File: src/rtl/branch_predict_unit_pkg.sv
// Shared constants for the branch predictor: branch op class, condition codes,
// flag bit positions and 2-bit saturating counter encodings.
package branch_predict_unit_pkg;

  localparam logic [1:0] BR_OP_TYPE = 2'b11;

  typedef enum logic [3:0] {
    CC_AL = 4'd0,
    CC_EQ = 4'd1,
    CC_NE = 4'd2,
    CC_LE = 4'd3,
    CC_GT = 4'd4,
    CC_MI = 4'd5,
    CC_PL = 4'd6,
    CC_CS = 4'd7,
    CC_CC = 4'd8,
    CC_VS = 4'd9,
    CC_VC = 4'd10
  } cond_code_e;

  localparam logic [3:0] CC_LAST = 4'd10;

  localparam int FLAG_Z = 0;
  localparam int FLAG_N = 1;
  localparam int FLAG_C = 2;
  localparam int FLAG_V = 3;

  localparam logic [1:0] PHT_SNT = 2'b00;
  localparam logic [1:0] PHT_WNT = 2'b01;
  localparam logic [1:0] PHT_WT  = 2'b10;
  localparam logic [1:0] PHT_ST  = 2'b11;

  function automatic logic [1:0] pht_next(input logic [1:0] cur, input logic tk);
    logic [1:0] nxt;
    if (tk) begin
      nxt = (cur == PHT_ST) ? PHT_ST : cur + 2'b01;
    end else begin
      nxt = (cur == PHT_SNT) ? PHT_SNT : cur - 2'b01;
    end
    return nxt;
  endfunction

endpackage

File: src/rtl/branch_predict_unit_cond_eval.sv
// Combinational branch condition evaluation from op class, condition code and flags.
module branch_cond_eval
  import branch_predict_unit_pkg::*;
(
  input  logic [1:0] op_type,
  input  logic [3:0] op_code,
  input  logic [3:0] flags,
  output logic       cond_taken
);

  logic z_s, n_s, c_s, v_s, cond_s;

  assign z_s = flags[FLAG_Z];
  assign n_s = flags[FLAG_N];
  assign c_s = flags[FLAG_C];
  assign v_s = flags[FLAG_V];

  // Decode condition code; undefined codes never take.
  always_comb begin
    cond_s = 1'b0;
    case (op_code)
      CC_AL:   cond_s = 1'b1;
      CC_EQ:   cond_s = z_s;
      CC_NE:   cond_s = ~z_s;
      CC_LE:   cond_s = z_s | n_s;
      CC_GT:   cond_s = ~z_s & ~n_s;
      CC_MI:   cond_s = n_s;
      CC_PL:   cond_s = ~n_s;
      CC_CS:   cond_s = c_s;
      CC_CC:   cond_s = ~c_s;
      CC_VS:   cond_s = v_s;
      CC_VC:   cond_s = ~v_s;
      default: cond_s = 1'b0;
    endcase
  end

  assign cond_taken = (op_type == BR_OP_TYPE) & cond_s;

endmodule

File: src/rtl/branch_predict_unit.sv
// Bimodal branch predictor: 2-bit counter PHT, one-cycle resolve pipeline,
// redirect generation and saturating branch/mispredict statistics.
module branch_predict_unit
  import branch_predict_unit_pkg::*;
#(
  parameter int PC_WIDTH    = 32,
  parameter int PHT_ENTRIES = 64,
  parameter int CNT_WIDTH   = 16
) (
  input  logic                 clk,
  input  logic                 rst_n,
  input  logic [PC_WIDTH-1:0]  pred_pc,
  output logic                 pred_taken,
  input  logic                 res_valid,
  input  logic [PC_WIDTH-1:0]  res_pc,
  input  logic [1:0]           res_op_type,
  input  logic [3:0]           res_op_code,
  input  logic [3:0]           res_flags,
  input  logic                 res_pred_taken,
  input  logic [PC_WIDTH-1:0]  res_target,
  input  logic [PC_WIDTH-1:0]  res_fallthrough,
  input  logic                 stat_clear,
  output logic                 taken,
  output logic                 mispredict,
  output logic [PC_WIDTH-1:0]  redirect_pc,
  output logic [CNT_WIDTH-1:0] branch_count,
  output logic [CNT_WIDTH-1:0] mispredict_count
);

  localparam int IDX_W = $clog2(PHT_ENTRIES);
  localparam logic [CNT_WIDTH-1:0] CNT_MAX = {CNT_WIDTH{1'b1}};
  localparam logic [CNT_WIDTH-1:0] CNT_ONE = {{(CNT_WIDTH-1){1'b0}}, 1'b1};

  logic [1:0]           pht_q [PHT_ENTRIES];
  logic [1:0]           pht_d [PHT_ENTRIES];
  logic                 taken_q, taken_d;
  logic                 mispredict_q, mispredict_d;
  logic [PC_WIDTH-1:0]  redirect_pc_q, redirect_pc_d;
  logic [CNT_WIDTH-1:0] branch_count_q, branch_count_d;
  logic [CNT_WIDTH-1:0] mispredict_count_q, mispredict_count_d;

  logic [IDX_W-1:0] pred_idx_s, res_idx_s;
  logic             cond_taken_s, pht_upd_s, misp_s;
  logic             unused_pc_bits_s;

  branch_cond_eval u_cond_eval (
    .op_type    (res_op_type),
    .op_code    (res_op_code),
    .flags      (res_flags),
    .cond_taken (cond_taken_s)
  );

  assign pred_idx_s = pred_pc[IDX_W+1:2];
  assign res_idx_s  = res_pc[IDX_W+1:2];
  assign pred_taken = pht_q[pred_idx_s][1];
  assign unused_pc_bits_s = ^{pred_pc[PC_WIDTH-1:IDX_W+2], pred_pc[1:0],
                              res_pc[PC_WIDTH-1:IDX_W+2], res_pc[1:0]};

  // Undefined condition codes resolve not-taken but must not train the PHT.
  assign pht_upd_s = res_valid & (res_op_type == BR_OP_TYPE) & (res_op_code <= CC_LAST);
  assign misp_s    = res_valid & (cond_taken_s != res_pred_taken);

  // Next-state for PHT, resolve outputs and statistics.
  always_comb begin
    pht_d = pht_q;
    if (pht_upd_s) begin
      pht_d[res_idx_s] = pht_next(pht_q[res_idx_s], cond_taken_s);
    end else begin
      pht_d = pht_q;
    end

    taken_d      = res_valid & cond_taken_s;
    mispredict_d = misp_s;
    if (res_valid) begin
      redirect_pc_d = cond_taken_s ? res_target : res_fallthrough;
    end else begin
      redirect_pc_d = redirect_pc_q;
    end

    if (stat_clear) begin
      branch_count_d     = {CNT_WIDTH{1'b0}};
      mispredict_count_d = {CNT_WIDTH{1'b0}};
    end else begin
      if (pht_upd_s && (branch_count_q != CNT_MAX)) begin
        branch_count_d = branch_count_q + CNT_ONE;
      end else begin
        branch_count_d = branch_count_q;
      end
      if (misp_s && (mispredict_count_q != CNT_MAX)) begin
        mispredict_count_d = mispredict_count_q + CNT_ONE;
      end else begin
        mispredict_count_d = mispredict_count_q;
      end
    end
  end

  // State registers; PHT resets to weakly not-taken.
  always_ff @(posedge clk or negedge rst_n) begin
    if (!rst_n) begin
      for (int i = 0; i < PHT_ENTRIES; i++) begin
        pht_q[i] <= PHT_WNT;
      end
      taken_q            <= 1'b0;
      mispredict_q       <= 1'b0;
      redirect_pc_q      <= {PC_WIDTH{1'b0}};
      branch_count_q     <= {CNT_WIDTH{1'b0}};
      mispredict_count_q <= {CNT_WIDTH{1'b0}};
    end else begin
      pht_q              <= pht_d;
      taken_q            <= taken_d;
      mispredict_q       <= mispredict_d;
      redirect_pc_q      <= redirect_pc_d;
      branch_count_q     <= branch_count_d;
      mispredict_count_q <= mispredict_count_d;
    end
  end

  assign taken            = taken_q;
  assign mispredict       = mispredict_q;
  assign redirect_pc      = redirect_pc_q;
  assign branch_count     = branch_count_q;
  assign mispredict_count = mispredict_count_q;

endmodule

File: config.mk
export PLATFORM = ihp-sg13g2
export DESIGN_NAME = branch_predict_unit
export DESIGN_NICKNAME = d
export VERILOG_FILES = /design/src/rtl/branch_predict_unit_pkg.sv /design/src/rtl/branch_predict_unit_cond_eval.sv /design/src/rtl/branch_predict_unit.sv
export SDC_FILE = /design/constraint.sdc
export NUM_CORES = 1
export LEC_CHECK = 0
export BUFFER_PORTS_ARGS = -buffer_cell sg13g2_buf_4
export CORE_MARGIN = 24
export CORE_UTILIZATION = 57
export CTS_CLUSTER_DIAMETER = 120
export DETAILED_ROUTE_END_ITERATION = 16
export HOLD_SLACK_MARGIN = 0.05
export PLACE_DENSITY = 0.89
export SLEW_MARGIN = 20
export SYNTH_ARGS = -nofsm -noshare
export SYNTH_HDL_FRONTEND = slang
export SYNTH_SLANG_ARGS = --single-unit
File: constraint.sdc
create_clock -name clk -period 2.2 [get_ports clk]
set_clock_uncertainty 0.1 [all_clocks]
set_input_delay 0.11 -clock clk [delete_from_list [all_inputs] [get_ports clk]]
set_output_delay 0.11 -clock clk [all_outputs]
set_load 0.05 [all_outputs]
* Word level (Yosys, flattened, before mapping)
Index checks and enable logic that the tools add are counted.
** Word-level totals
- Register bits :: 194
- Logic and storage cells :: 131
** Operators by class
- Reductions and logical operators :: 7
- Order comparisons :: 4
- Equality and inequality tests :: 15
- Muxes and demuxes :: 19
- Add/sub/neg operators :: 4
- Bitwise gates (word level) :: 13
** Operators with widths (count)
- $bwmux W128 :: 1
- $mux W16 :: 4
- $add A16 B1 Y16 const B :: 2
- $mux W32 :: 1
- $ne A16 B16 Y1 const B :: 2
- $bmux W2 S6 :: 2
- $mux W2 :: 9
- $eq A4 B3 Y1 const B :: 4
- $ge A7 B7 Y1 const B :: 2
- $not A6 Y7 :: 2
- $demux W2 S6 :: 1
- $eq A4 B4 Y1 const B :: 3
- $pmux W1 S11 :: 1
- $eq A4 B2 Y1 const B :: 2
- $lt A7 B1 Y1 const B :: 1
- $and A1 B1 Y1 :: 6
- $eq A2 B2 Y1 const B :: 2
- $eq A4 B1 Y1 const B :: 1
- $le A4 B4 Y1 const B :: 1
- $logic_not A4 Y1 :: 1
- $not A1 Y1 :: 4
- $reduce_bool A2 Y1 :: 2
- $logic_and A1 B1 Y1 :: 3
- $add A2 B1 Y2 const B :: 1
- 4 further kinds :: 4

* Logic depth before layout (Yosys ltp)
- Depth in word-level cells :: 9
- Gate-level depth with buffers :: 13
- Depth with buffers taken out :: 8

* Modules after synthesis
Synthesis repeated with hierarchy kept, for this count alone.
** Unflattened totals
- Cells, all modules :: 910
- Area, all modules :: 18757.1 µm²
** Modules (own cells, without submodules)
- branch_predict_unit :: area each 18588.4 µm², cells each 894, times used 1
- branch_cond_eval :: area each 168.7 µm², cells each 16, times used 1

* Worst setup path before layout
Ideal clock, no wire load.
- Path type :: register to register
- Start point :: register mispredict_count_q[2] (netlist: mispredict_count[2])
- End point :: register mispredict_count_q[10] (netlist: mispredict_count[10])
- Period minus slack after synthesis :: 1.731 ns
- Slack :: 0.469 ns
- Arrival time :: 1.507 ns
- Library setup time :: 0.124 ns
- Stages on the path, launching flop included :: 12
- Path buffers :: 3
- Cells stage by stage :: dfrbpq_1 -> and4_1 -> and2_1 -> and4_1 -> buf_1 -> nand3_1 -> buf_1 -> and3_1 -> buf_1 -> nand4_1 -> xor2_1 -> nor2_1
** Between the ends
- Word-level cells in the longest chain between the ends :: 3
- Elaborated cells on any way between the ends :: 6
- Those cells by class :: add/sub (1); eq/ne (1); mux (2); reduce/logical (2)
** Ends and longest elaborated chain
- start: declaration :: RTL line branch_predict_unit.sv:40 : logic [CNT_WIDTH-1:0] mispredict_count_q, mispredict_count_d;
- start signal: assignment :: RTL line branch_predict_unit.sv:107 : mispredict_count_q <= {CNT_WIDTH{1'b0}};
- start signal: assignment :: RTL line branch_predict_unit.sv:114 : mispredict_count_q <= mispredict_count_d;
- $add A16 B1 Y16 / $ne A16 B16 Y1 (equally long branches) :: RTL line branch_predict_unit.sv:90, branch_predict_unit.sv:89
- $mux W16 / $logic_and A1 B1 Y1 (equally long branches) :: RTL line branch_predict_unit.sv:89 : if (misp_s && (mispredict_count_q != CNT_MAX)) begin
- $mux W16 / $reduce_bool A2 Y1 (equally long branches)
Several ways; a longest one is shown, not always the timed one. The select of a mux whose other input is x is not followed.
A chain may end at the register's enable or synchronous reset.

* Worst setup path in the final report
- Start point :: register pht_q[17] (netlist bit)
- End point :: register pht_q[106] (netlist bit)
** Between the ends
- Word-level cells in the longest chain between the ends :: 8
- Elaborated cells on any way between the ends :: 10
- Those cells by class :: eq/ne (1); mux (8); reduce/logical (1)
** Ends and longest elaborated chain
- start: declaration :: RTL line branch_predict_unit.sv:34 : logic [1:0] pht_q [PHT_ENTRIES];
- start signal: assignment :: RTL line branch_predict_unit.sv:109 : pht_q <= pht_d;
- $bmux W2 S6 * :: RTL line branch_predict_unit.sv:67 : pht_d[res_idx_s] = pht_next(pht_q[res_idx_s], cond_taken_s);
- $mux W2 (not written as such) * (2 in a row) :: RTL line branch_predict_unit.sv:67
- $eq A2 B2 Y1 / $logic_not A2 Y1 (equally long branches) :: RTL line branch_predict_unit_pkg.sv:36, branch_predict_unit_pkg.sv:38
- $mux W2 (on tied branches) :: RTL line branch_predict_unit_pkg.sv:36, branch_predict_unit_pkg.sv:38
- $mux W2 * :: RTL line branch_predict_unit_pkg.sv:35 : if (tk) begin
- $mux W2 * :: RTL line branch_predict_unit.sv:66 : if (pht_upd_s) begin
- $bwmux W128 * :: RTL line branch_predict_unit.sv:67
Mark *: on every way between the ends. The rest lies on a longest branch, timed or not. The select of a mux whose other input is x is not followed.

==> flow_metrics.tcl <==
set metrics [dict create \
    critPathArrivalTime_ns 2.15 \
    cts_tree "built" \
    multi_input_area_sq_mm 0.00853 \
    start_util_pct 58.1 \
    yosys.area_share.simple_pct 12.8 \
    power_density_mw_per_mm2 390 \
    drc 0 \
    cts_resized 0 \
    finalPower_mw 9.38 \
    hold_path_class "input port to flop" \
    cts_buffers 49 \
    design.core.area_sq_mm 0.0334 \
    crit_required_ns 2.34 \
    rsz0062_at_grt "no" \
    layout.nets 1362 \
    synth.distinct_cells 36 \
    cts_sinks 194 \
    synth_compound_area_share_pct 3.12 \
    synth_mux_area_share_pct 25.8 \
    fmax_ghz 0.496 \
    place.port_buffers 157 \
    cp_max_fo 8 \
    endpoint_kind "flop" \
    synth_comb_area_leader "multiplexers" \
    violations "max-fanout violations" \
    metal4_length_um 5200 \
    seqCellArea_sq_mm 0.00950 \
    taps 0 \
    gp_congestion 0.528 \
    clock_path_buffers 3 \
    grt_use_total_pct 11.6 \
    overflow 0 \
    reg2reg_slack_ns 0.19 \
    drt-wirelength-per-cell_um 39.4 \
    fp-row-count 48 \
    placed_area_sq_mm 0.0214 \
    critPathKind "flop to flop" \
    syn-instance-count 887 \
    wirelength_um 48100 \
    reg2reg_depth 10 \
    die_x_um 233 \
    cts_hold_buf 68 \
    postLayoutCellArea_sq_mm 0.0241 \
    die-area_sq_mm 0.0541 \
    hold_depth 6 \
    grt_pass1_wl_um 71200 \
    h-tree-depth 5 \
    hold_viol_final 0 \
    slew_violations 0 \
    crit_top_cell "a221oi_1" \
    drt-initial-drc-count 707 \
    p_leak_nw 816 \
    period_share_pct 91.6 \
    vias_per_cell 7.34 \
    grt_pass1_vias 8912 \
    ys_seq_area_share_pct 48.9 \
    ant_nets 0 \
    dr.pass1.iters 4 \
    syn-mean-instance-area_sq_um 21.9 \
    syn-num-nets 1030 \
    antenna_found_initial 0 \
    clock_latency_ns 0.39 \
    cap_violations 0 \
    vias 8947 \
    netlist_area_sq_mm 0.0194 \
    synth_area_leaders "dfrbpq_1 49%, mux2_1 20%, mux4_1 6.3%, buf_16 3.7%, nor2_1 3.7%" \
    dp.final_hpwl_um 31600 \
    max_slew.worst_pin.slew_ns 0.458 \
    crit_chain "mux4_1, and2_1, a221oi_1, a221oi_1, nor4_1, nor3_1, o21ai_1, buf_4, buf_1, mux2_1" \
    syn2layout_area_growth_pct 23.8 \
    die_h_um 233 \
    max_stage_delay_ns 0.22 \
    ys_ff_latch 194 \
    metal3_length_um 17300 \
    drv_fanout 1 \
    synth_xor_xnor_area_share_pct 2.17 \
    finalSetupViolCount 0 \
    ir_drop_v 0.00895 \
    max_slew_margin_pct 81.8 \
    fin_tns_setup_ns 0 \
    num_antenna_cells 0 \
    status "complete, but fails checks" \
    grt_max_degree 17 \
    synth_top_area_share_pct 48.9 \
    synth_warnings 1 \
    layout-drive-gt1-share_pct 20.3 \
    wl_metal2_um 25400 \
    yosysTopAreaCell "dfrbpq_1" \
    n_fill_cell 1280 \
    clk_pin_slew_ns 0.04 \
    finalCriticalPeriod_ns 2.01 \
    ioPinCount 210 \
    start_kind "flop" \
    cp_slowest_cell "dfrbpq_1" \
    cts-root-buf "buf_8" \
    cts_setup_buffers 0 \
]
-- critical path: cells and delay by family, from the launching register on --
| family | cells | cell delay, ns |
|---|---|---|
| AO/OA/AOI/OAI | 3 | 0.46 |
| AND/OR/NAND/NOR | 3 | 0.39 |
| multiplexers | 2 | 0.37 |
| buffers and inverters | 2 | 0.32 |
| flip-flops | 1 | 0.22 |
-- placed cells by master, fill, tap and decap left out, types with 2 or more instances in the layout --
cell / n
or4_1: 2
buf_2: 22
mux2_1: 209
nand3b_1: 6
nand4_1: 22
buf_1: 85
xor2_1: 17
nor4_1: 4
nand2_1: 43
buf_8: 37
dfrbpq_1: 194
mux4_1: 32
or2_1: 10
a22oi_1: 7
inv_2: 3
nand3_1: 21
a21o_1: 6
nand2b_1: 28
and3_1: 4
nor2b_1: 10
inv_1: 16
buf_4: 165
nor3_1: 6
nor2b_2: 2
dlygate4sd3_1: 68
and2_1: 17
a21oi_1: 12
nor2_1: 100
or3_1: 2
xnor2_1: 12
and4_1: 6
a221oi_1: 10
o21ai_1: 22
buf_16: 16
-- area by class of cell --
| cell class | instances | area share, % |
|---|---|---|
| Clock buffer | 49 | 6.25 |
| Clock inverter | 2 | 0.0452 |
| Inverter | 17 | 0.407 |
| Multi-Input combinational cell | 613 | 35.5 |
| Sequential cell | 194 | 39.5 |
| Timing Repair Buffer | 344 | 18.4 |
-- synth_stat cells (all sizes together) --
cell and instances:
xor2 17, inv 17, nand4 22, buf 63, a221oi 10, a21o 6, dfrbpq 194, nand2b 28
nor4 5, nor2 101, or2 10, and3 4, a21oi 12, xnor2 12, nor3 6, nor2b 12
and2 17, a22oi 7, or3 2, o21ai 22, mux4 32, and4 6, nand2 44, mux2 209
or4 2, nand3b 6, nand3 21
-- worst paths after layout --
path / startpoint / to
hold / removal: res_op_type[0] / branch_count[15]
min in group asynchronous: rst_n / redirect_pc[10]
max in group asynchronous: rst_n / pht_q[69]
setup / recovery: pht_q[17] / pht_q[106]
setup reg to reg: pht_q[17] / pht_q[106]
hold reg to reg: pht_q[76] / pht_q[76]
-- state kept, by name, indices dropped and copies added (netlist names) --
register          flops
mispredict_count     16
redirect_pc          32
mispredict            1
branch_count         16
pht_q               128
taken                 1
-- logic make-up after synthesis --
kind of cell / Yosys count
AOI/OAI and AO/OA: 57
xor gates and xnor gates: 29
buffers and inverters: 80
DFF: 194
muxes: 241
and+or+nand+nor: 286
-- power breakdown --
part	switching (mW)	internal (mW)	total [mW]
Combinational	0.508	0.516	1.02
Sequential	0.0810	4.98	5.06
Clock	1.13	2.16	3.29
Total	1.72	7.66	9.38
-- per-layer routing --
layer | part of all wire [%] | track usage [%] | vias up
Metal2 | 53 | 31.5 | 4304
Metal3 | 36 | 14.6 | 612
Metal5 | 0.30 | 0 | -
Metal4 | 11 | 2.51 | 16
Metal1 | - | - | 4015
-- metrics by stage --
stage | hold WS [ns] | util (%) | instances | setup slack (ns)
floorplan | 0.107 | - | 887 | 0.469
global placement | 0.168 | 64.1 | 1100 | 0.114
detailed placement | 0.169 | 64.1 | 1100 | 0.0593
CTS | 0.0869 | 72.0 | 1219 | 0.278
global route | 0.101 | 72.0 | 1219 | 0.0884
finish | 0.103 | 72.0 | 1219 | 0.186
(Power assumes the default switching activity.)
